$ cat config.mk
export PLATFORM = ihp-sg13g2
export DESIGN_NAME = key_debounce
export DESIGN_NICKNAME = d
export VERILOG_FILES = /design/src/rtl/key_debounce_pkg.sv /design/src/rtl/key_debounce_cell.sv /design/src/rtl/key_debounce.sv
export SDC_FILE = /design/constraint.sdc
export NUM_CORES = 1
export LEC_CHECK = 0
export BUFFER_PORTS_ARGS = -buffer_cell sg13g2_buf_2
export CELL_PAD_IN_SITES_DETAIL_PLACEMENT = 1
export CELL_PAD_IN_SITES_GLOBAL_PLACEMENT = 1
export CORE_MARGIN = 20
export CORE_UTILIZATION = 30
export CTS_CLUSTER_DIAMETER = 150
export DETAILED_ROUTE_END_ITERATION = 8
export PLACE_DENSITY_LB_ADDON = 0.2
export SLEW_MARGIN = 15
export SYNTH_ARGS = -nofsm -noshare
export SYNTH_HDL_FRONTEND = slang
export SYNTH_SLANG_ARGS = --single-unit
$ cat constraint.sdc
create_clock -name clk -period 1.6 [get_ports clk]
set_clock_uncertainty 0.2 [all_clocks]
set_input_delay 0.24 -clock clk [delete_from_list [all_inputs] [get_ports clk]]
set_output_delay 0.24 -clock clk [all_outputs]
set_load 0.05 [all_outputs]
$ cat src/rtl/key_debounce_pkg.sv
// Shared helpers for the key debouncer: counter width sizing.
package key_debounce_pkg;

  // Width of a counter that must hold 0..n-1, never less than one bit.
  function automatic int cnt_width(input int n);
    return (n > 1) ? $clog2(n) : 1;
  endfunction

endpackage

$ cat src/rtl/key_debounce_cell.sv
// One key's debounce state: accepts a level after STABLE_SAMPLES differing ticks.
// Latency: pulse registered with the state flip on the accepting tick; no backpressure.
module key_debounce_cell
  import key_debounce_pkg::*;
#(
  parameter int STABLE_SAMPLES = 3
) (
  input  logic clk,
  input  logic rst,
  input  logic tick,
  input  logic key_sync,
  output logic state,
  output logic press_pulse,
  output logic release_pulse
);

  localparam int CNT_W = cnt_width(STABLE_SAMPLES);
  localparam logic [CNT_W-1:0] CNT_LAST = CNT_W'(STABLE_SAMPLES - 1);

  logic             state_q, state_d;
  logic [CNT_W-1:0] cnt_q, cnt_d;
  logic             press_q, press_d;
  logic             release_q, release_d;

  always_comb begin
    state_d   = state_q;
    cnt_d     = cnt_q;
    press_d   = 1'b0;
    release_d = 1'b0;
    if (tick) begin
      if (key_sync == state_q) begin
        cnt_d = '0;
      end else if (cnt_q == CNT_LAST) begin
        state_d   = key_sync;
        cnt_d     = '0;
        press_d   = key_sync;
        release_d = ~key_sync;
      end else begin
        cnt_d = cnt_q + CNT_W'(1);
      end
    end
  end

  always_ff @(posedge clk) begin
    if (rst) begin
      state_q   <= 1'b0;
      cnt_q     <= '0;
      press_q   <= 1'b0;
      release_q <= 1'b0;
    end else begin
      state_q   <= state_d;
      cnt_q     <= cnt_d;
      press_q   <= press_d;
      release_q <= release_d;
    end
  end

  assign state         = state_q;
  assign press_pulse   = press_q;
  assign release_pulse = release_q;

endmodule

$ cat src/rtl/key_debounce.sv
// Synchronizes and debounces NUM_KEYS raw pins; emits levels, press/release pulses, key code.
// Latency: 2 sync cycles + up to STABLE_SAMPLES ticks + 1; no backpressure (pulses are fire-and-forget).
module key_debounce
  import key_debounce_pkg::*;
#(
  parameter int NUM_KEYS       = 8,
  parameter int TICK_CYCLES    = 1000000,
  parameter int STABLE_SAMPLES = 3,
  parameter int ACTIVE_LOW     = 1,
  parameter int CODE_W         = 3
) (
  input  logic                clk,
  input  logic                rst,
  input  logic [NUM_KEYS-1:0] key_in,
  output logic [NUM_KEYS-1:0] key_state,
  output logic [NUM_KEYS-1:0] key_press,
  output logic [NUM_KEYS-1:0] key_release,
  output logic                key_valid,
  output logic [CODE_W-1:0]   key_code
);

  if (TICK_CYCLES < 2) begin : g_bad_tick
    $error("key_debounce: TICK_CYCLES must be >= 2");
  end
  if (STABLE_SAMPLES < 1) begin : g_bad_stable
    $error("key_debounce: STABLE_SAMPLES must be >= 1");
  end
  if (ACTIVE_LOW != 0 && ACTIVE_LOW != 1) begin : g_bad_pol
    $error("key_debounce: ACTIVE_LOW must be 0 or 1");
  end
  if ((1 << CODE_W) < NUM_KEYS) begin : g_bad_code
    $error("key_debounce: CODE_W too narrow for NUM_KEYS");
  end

  localparam int              TICK_W    = cnt_width(TICK_CYCLES);
  localparam logic [TICK_W-1:0] TICK_LAST = TICK_W'(TICK_CYCLES - 1);
  localparam logic            POL       = (ACTIVE_LOW != 0);

  logic [NUM_KEYS-1:0] sync1_q, sync1_d;
  logic [NUM_KEYS-1:0] sync2_q, sync2_d;
  logic [TICK_W-1:0]   tick_cnt_q, tick_cnt_d;
  logic                tick;

  assign tick = (tick_cnt_q == TICK_LAST);

  // Polarity is folded in before the first flop so reset value 0 means released.
  always_comb begin
    sync1_d    = key_in ^ {NUM_KEYS{POL}};
    sync2_d    = sync1_q;
    tick_cnt_d = tick ? '0 : tick_cnt_q + TICK_W'(1);
  end

  always_ff @(posedge clk) begin
    if (rst) begin
      sync1_q    <= '0;
      sync2_q    <= '0;
      tick_cnt_q <= '0;
    end else begin
      sync1_q    <= sync1_d;
      sync2_q    <= sync2_d;
      tick_cnt_q <= tick_cnt_d;
    end
  end

  for (genvar i = 0; i < NUM_KEYS; i++) begin : g_cell
    key_debounce_cell #(
      .STABLE_SAMPLES(STABLE_SAMPLES)
    ) u_cell (
      .clk          (clk),
      .rst          (rst),
      .tick         (tick),
      .key_sync     (sync2_q[i]),
      .state        (key_state[i]),
      .press_pulse  (key_press[i]),
      .release_pulse(key_release[i])
    );
  end

  // Decoded straight from the registered press vector so valid/code align with the pulse.
  always_comb begin
    key_valid = |key_press;
    key_code  = '0;
    for (int i = NUM_KEYS - 1; i >= 0; i--) begin
      if (key_press[i]) key_code = CODE_W'(i);
    end
  end

endmodule

==> results.sh, run 1 <==
export IMPL_wl_metal4_um=10
export IMPL_cts_tree="built"
export IMPL_cts_buffers=17
export IMPL_wirelength_um=10600
export IMPL_ys_seq_area_share_pct=58.7
export IMPL_synth_compound_gate_area_share_pct=5.15
export IMPL_hold_path_class="primary input to flop"
export IMPL_post_route_min_period_ns=1.51
export IMPL_core_um2=20300
export IMPL_drv_fanout=1
export IMPL_cts_root_buf="buf_8"
export IMPL_worstMarginPinSlew_ns=0.212
export IMPL_cts_reportedPaths_clkPinSlew_ns=0.03
export IMPL_drt_initial_drc_count=69
export IMPL_vdd_drop_max_mv=5.42
export IMPL_clockPowerShare_pct=44.1
export IMPL_synth_cell_types=27
export IMPL_wl_metal3_um=4800
export IMPL_synth_comb_area_leader="simple AND/OR/NAND/NOR gates"
export IMPL_drv_slew=0
export IMPL_h_tree_depth=4
export IMPL_diodes=0
export IMPL_fin_util_pct=40.3
export IMPL_synth_top_area_share_pct=58.7
export IMPL_ios=38
export IMPL_p_switching_mw=0.681
export IMPL_ys_seq_elements=76
export IMPL_die_w_um=185
export IMPL_internal_power_mw=4.13
export IMPL_gp_congestion=0.470
export IMPL_combPwrFrac_pct=1.8
export IMPL_cp_end_kind="flop"
export IMPL_muxShareOfSynthArea_pct=0
export IMPL_violations="fanout limit"
export IMPL_wl_per_cell_um=20.9
export IMPL_wirelength_metal2_um=5760
export IMPL_die_area_um2=34400
export IMPL_die_h_um=185
export IMPL_portBuffers=37
export IMPL_tns_ns=0
export IMPL_clock_sinks=76
export IMPL_final_area_um2=8180
export IMPL_maxSlewHeadroom_pct=91.5
export IMPL_cp_start_kind="flop"
export IMPL_antenna_found_initial=0
export IMPL_yosysWarnings=1
export IMPL_synthesis_area_um2=6340
export IMPL_ant_nets=0
export IMPL_grt_pass1_vias=2788
export IMPL_swShare_pct=14.1
export IMPL_grt_total_usage_pct=4.41
export IMPL_syn2layout_area_growth_pct=29.0
export IMPL_netlist_instances=361
export IMPL_clock_latency_ns=0.29
export IMPL_rows=37
export IMPL_fillCellCount=1407
export IMPL_nets=515
export IMPL_synth_xor_area_share_pct=5.95
export IMPL_worst_slack_ns=0.0870
export IMPL_grt_max_degree=17
export IMPL_dp_hpwl_um=7990
export IMPL_cts_buffer_depth=2
export IMPL_via_per_inst=5.07
export IMPL_synth_simple_area_share_pct=23.2
export IMPL_final_cell_mix="dfrbpq_1, tiehi, buf_2, nor2_1, buf_1"
export IMPL_hold_viol_final=0
export IMPL_synth_avg_cell_area_um2=17.6
export IMPL_dr_pass1_iters=4
export IMPL_yosysTopAreaCell="dfrbpq_1"
export IMPL_post_dp_cell_area_um2=7200
export IMPL_fmax_mhz=661
export IMPL_vias=2569
export IMPL_initial_core_util_pct=31.3
export IMPL_grt_ovfl_total=0
export IMPL_drc=0
export IMPL_tap_cells=0
export IMPL_fin_crit_sh_pct=94.6
export IMPL_cp_max_fo=8
export IMPL_max_cap_violations=0
export IMPL_ys_top_cells_by_area="dfrbpq_1, nor2_1, xnor2_1, a21oi_1, buf_1"
export IMPL_crit_type="flop to flop"
export IMPL_p_seq_share_pct=54.1
export IMPL_arrival_ns=1.48
export IMPL_layout_drive_gt1_share_pct=13.8
export IMPL_outcome="complete, but fails checks"
export IMPL_p_leak_nw=754
export IMPL_grt_pass1_wl_um=16900
export IMPL_power_density_nw_per_um2=589
export IMPL_preCtsSetupSlack_ns=0.0116
export IMPL_setup_violations=0
export IMPL_worst_ep_required_time_ns=1.57
[per-stage QoR]
stage / total power, mW / hold WS [ns] / instances
2_1_floorplan: 2.68 / 0.0464 / 436
3_3_place_gp: 2.70 / 0.0503 / 473
3_5_place_dp: 2.70 / 0.0495 / 473
4_1_cts: 4.86 / 0.0514 / 502
5_1_grt: 4.96 / 0.0544 / 507
6_report: 4.81 / 0.0392 / 507
[layer usage]
layer   up-vias  part of all wire, %  GRT usage (%)
Metal1     1446                    -              -
Metal3        2                   45           7.14
Metal2     1121                   54           10.9
Metal4        0                0.095              0
Metal5        -                    0              0
[power groups by stage]
stage / clock network (mW) / logic (mW) / registers [mW]
3_5_place_dp: 0 / 0.0738 / 2.63
6_report: 2.12 / 0.0867 / 2.61
3_3_place_gp: 0 / 0.0729 / 2.63
2_1_floorplan: 0 / 0.0490 / 2.63
5_1_grt: 2.25 / 0.101 / 2.61
4_1_cts: 2.17 / 0.0859 / 2.60
[cell families (layout without fill, tap and decap cells)]
| family | count (synthesis) | after routing |
|---|---|---|
| AOI/OAI and AO/OA | 36 | 36 |
| other | 1 | 76 |
| DFF | 76 | 76 |
| buffers and inverters | 59 | 130 |
| xor gates and xnor gates | 26 | 26 |
| and+or+nand+nor | 163 | 163 |
[flip-flops by register name, summed over array words and instances (netlist names)]
name,count
tick_cnt_q,20
g_cell.u_cell.cnt_q,16
g_cell.u_cell.press_pulse,8
g_cell.u_cell.release_pulse,8
g_cell.u_cell.state,8
sync1_q,8
sync2_q,8
[final timing paths]
kind	slack (ns)	depth (start not counted)	endpoint	startpoint
hold / removal	0.04	3	tick_cnt_q[7]$_SDFF_PP0_	rst
setup reg to reg	0.09	8	g_cell[7].u_cell.state$_SDFFE_PP0P_	tick_cnt_q[9]$_SDFF_PP0_
hold reg to reg	0.06	1	sync2_q[7]$_SDFF_PP0_	sync1_q[7]$_SDFF_PP0_
setup / recovery	0.09	8	g_cell[7].u_cell.state$_SDFFE_PP0P_	tick_cnt_q[9]$_SDFF_PP0_
[layout make-up]
class / count / area, um^2 / share of cell area [%]
Clock buffer: 17 / 749 / 9.16
Inverter: 22 / 120 / 1.46
Sequential cell: 76 / 3720 / 45.5
Tie cell: 76 / 552 / 6.75
Timing Repair Buffer: 87 / 816 / 9.98
Multi-Input combinational cell: 225 / 2200 / 26.8
Clock inverter: 4 / 21.8 / 0.266
[synthesized netlist by cell type]
master    number
nor2_1        44
buf_1         30
nor4_1         3
nor4_2         1
nor3_1        22
buf_2          3
xor2_1         7
nand3b_1      12
or2_1          1
xnor2_1       19
nand4_1        8
dfrbpq_1      76
nand2_1       24
nor2b_1       11
a21oi_1       27
nand2b_1       9
and4_1         1
nor3_2         1
buf_4          3
buf_8          1
tiehi          1
or3_1          7
o21ai_1        9
nand3_1       17
inv_1         22
and2_1         1
and3_1         1
[critical path, stage by stage, from the launching register on]
cell and delay (ns):
dfrbpq_1 0.18, nor2b_1 0.10, nand4_1 0.16, buf_2 0.12, or3_1 0.22, buf_8 0.11, buf_1 0.09, o21ai_1 0.11
a21oi_1 0.08
[what timing repair did]
action                                 CTS  global route
resized for setup                        2             8
pin swaps                                1             9
setup endpoints to repair                2            28
hold buffers                             8             0
setup buffers                            0             5
endpoints found under the hold margin    8             0
No activity file was read; power rests on OpenSTA's default activity.
==> inputs of run 2 (changes only) <==
--- a/config.mk
+++ b/config.mk
@@ -8,7 +8,6 @@
 export BUFFER_PORTS_ARGS = -buffer_cell sg13g2_buf_2
 export CELL_PAD_IN_SITES_DETAIL_PLACEMENT = 1
 export CELL_PAD_IN_SITES_GLOBAL_PLACEMENT = 1
-export CORE_MARGIN = 20
 export CORE_UTILIZATION = 30
 export CTS_CLUSTER_DIAMETER = 150
 export DETAILED_ROUTE_END_ITERATION = 8
==> results.sh, run 2 (synthesis gave the netlist of run 1 again) <==
export IMPL_setup_violations=0
export IMPL_layout_drive_gt1_share_pct=13.8
export IMPL_swShare_pct=14.2
export IMPL_wl_per_cell_um=20.7
export IMPL_fin_util_pct=39.6
export IMPL_cts_buffers=17
export IMPL_grt_total_usage_pct=4.53
export IMPL_grt_max_degree=17
export IMPL_cts_root_buf="buf_8"
export IMPL_nets=514
export IMPL_syn2layout_area_growth_pct=30.0
export IMPL_tns_ns=0
export IMPL_wirelength_um=10500
export IMPL_violations="fanout limit"
export IMPL_crit_type="flop to flop"
export IMPL_die_h_um=180
export IMPL_outcome="complete, but fails checks"
export IMPL_ant_nets=0
export IMPL_p_leak_nw=782
export IMPL_drc=0
export IMPL_vias=2547
export IMPL_drv_fanout=1
export IMPL_via_per_inst=5.03
export IMPL_combPwrFrac_pct=1.9
export IMPL_drt_initial_drc_count=98
export IMPL_power_density_nw_per_um2=585
export IMPL_clock_latency_ns=0.30
export IMPL_h_tree_depth=4
export IMPL_dr_pass1_iters=4
export IMPL_hold_path_class="flop to flop"
export IMPL_drv_slew=0
export IMPL_diodes=0
export IMPL_cp_start_kind="flop"
export IMPL_grt_ovfl_total=0
export IMPL_gp_congestion=0.486
export IMPL_clock_sinks=76
export IMPL_max_cap_violations=0
export IMPL_die_area_um2=32500
export IMPL_portBuffers=37
export IMPL_internal_power_mw=4.14
export IMPL_cts_tree="built"
export IMPL_worst_ep_required_time_ns=1.57
export IMPL_clockPowerShare_pct=44.1
export IMPL_arrival_ns=1.50
export IMPL_p_switching_mw=0.682
export IMPL_rows=38
export IMPL_worstMarginPinSlew_ns=0.226
export IMPL_cts_reportedPaths_clkPinSlew_ns=0.03
export IMPL_p_seq_share_pct=54.1
export IMPL_fin_crit_sh_pct=96.0
export IMPL_fillCellCount=1457
export IMPL_preCtsSetupSlack_ns=-0.000778
export IMPL_reg_top3="tick_cnt_q: 20 flops, g_cell.u_cell.cnt_q: 16 flops"
export IMPL_whs_ns=0.0561
export IMPL_core_um2=20800
export IMPL_cts_buffer_depth=2
export IMPL_ios=38
export IMPL_die_w_um=180
export IMPL_maxSlewHeadroom_pct=91.0
export IMPL_vdd_drop_max_mv=7.57
export IMPL_initial_core_util_pct=30.4
export IMPL_hold_viol_final=0
export IMPL_cp_max_fo=8
export IMPL_fmax_mhz=651
export IMPL_post_route_min_period_ns=1.54
export IMPL_antenna_found_initial=0
export IMPL_grt_pass1_wl_um=16800
export IMPL_cp_end_kind="flop"
export IMPL_dp_hpwl_um=7930
export IMPL_grt_pass1_vias=2702
export IMPL_worst_slack_ns=0.0644
export IMPL_tap_cells=0
export IMPL_final_cell_mix="dfrbpq_1, tiehi, nor2_1, buf_2, buf_1"
export IMPL_top_register="tick_cnt_q"
export IMPL_largest_reg_flops=20
[run 2: changes by cell type in the layout (fill, tap and decap cells not counted), sizes merged]
cell,change
buf,-1
[run 2: layout make-up]
class                   count  area (um^2)  share of cell area (%)
clock inverters             4         21.8                   0.264
inverters                  22          120                    1.45
multi-input cells         225         2190                    26.5
tie cells                  76          552                    6.69
clock buffers              17          749                    9.09
flip-flops and latches     76         3720                    45.2
repair buffers             86          889                    10.8
[run 2: metrics by stage]
| stage | power [mW] | cells | cell area [um^2] |
|---|---|---|---|
| after global routing | 4.97 | 506 | 8240 |
| after detailed placement | 2.70 | 471 | 7210 |
| after global placement | 2.70 | 471 | 7210 |
| after CTS | 4.87 | 500 | 8120 |
| final | 4.82 | 506 | 8240 |
| after floorplan | 2.68 | 436 | 6880 |
[run 2: path summary, 6_finish.rpt]
check,start,slack [ns],to,cells after the start
setup / recovery,tick_cnt_q[3]$_SDFF_PP0_,0.06,g_cell[6].u_cell.state$_SDFFE_PP0P_,6
hold reg to reg,sync1_q[6]$_SDFF_PP0_,0.06,sync2_q[6]$_SDFF_PP0_,1
setup reg to reg,tick_cnt_q[3]$_SDFF_PP0_,0.06,g_cell[6].u_cell.state$_SDFFE_PP0P_,6
hold / removal,sync1_q[6]$_SDFF_PP0_,0.06,sync2_q[6]$_SDFF_PP0_,1
[run 2: power by group through the flow]
stage / sequential [mW] / clock (mW) / combinational (mW)
global placement: 2.63 / 0 / 0.0758
finish: 2.61 / 2.12 / 0.0903
CTS: 2.61 / 2.17 / 0.0890
global route: 2.61 / 2.26 / 0.103
floorplan: 2.63 / 0 / 0.0490
detailed placement: 2.63 / 0 / 0.0769
[run 2: what timing repair did]
action	CTS	global route
endpoints found under the hold margin	8	0
pin swaps	2	2
setup buffers	0	6
hold buffers	8	0
resized for setup	1	9
endpoints found under the setup margin	2	34
[run 2: critical path: stages, from the launching register on]
cell,delay (ns)
dfrbpq_1,0.20
and4_1,0.18
nand3_1,0.17
or3_2,0.29
buf_4,0.13
or3_1,0.15
a21oi_1,0.09
[run 2: per-layer routing]
metal   GRT usage, %  vias up  wire, um
Metal5             0        -         0
Metal4             0        0        18
Metal3          7.11        6      4560
Metal2          11.5     1094      5890
Metal1             -     1447         -
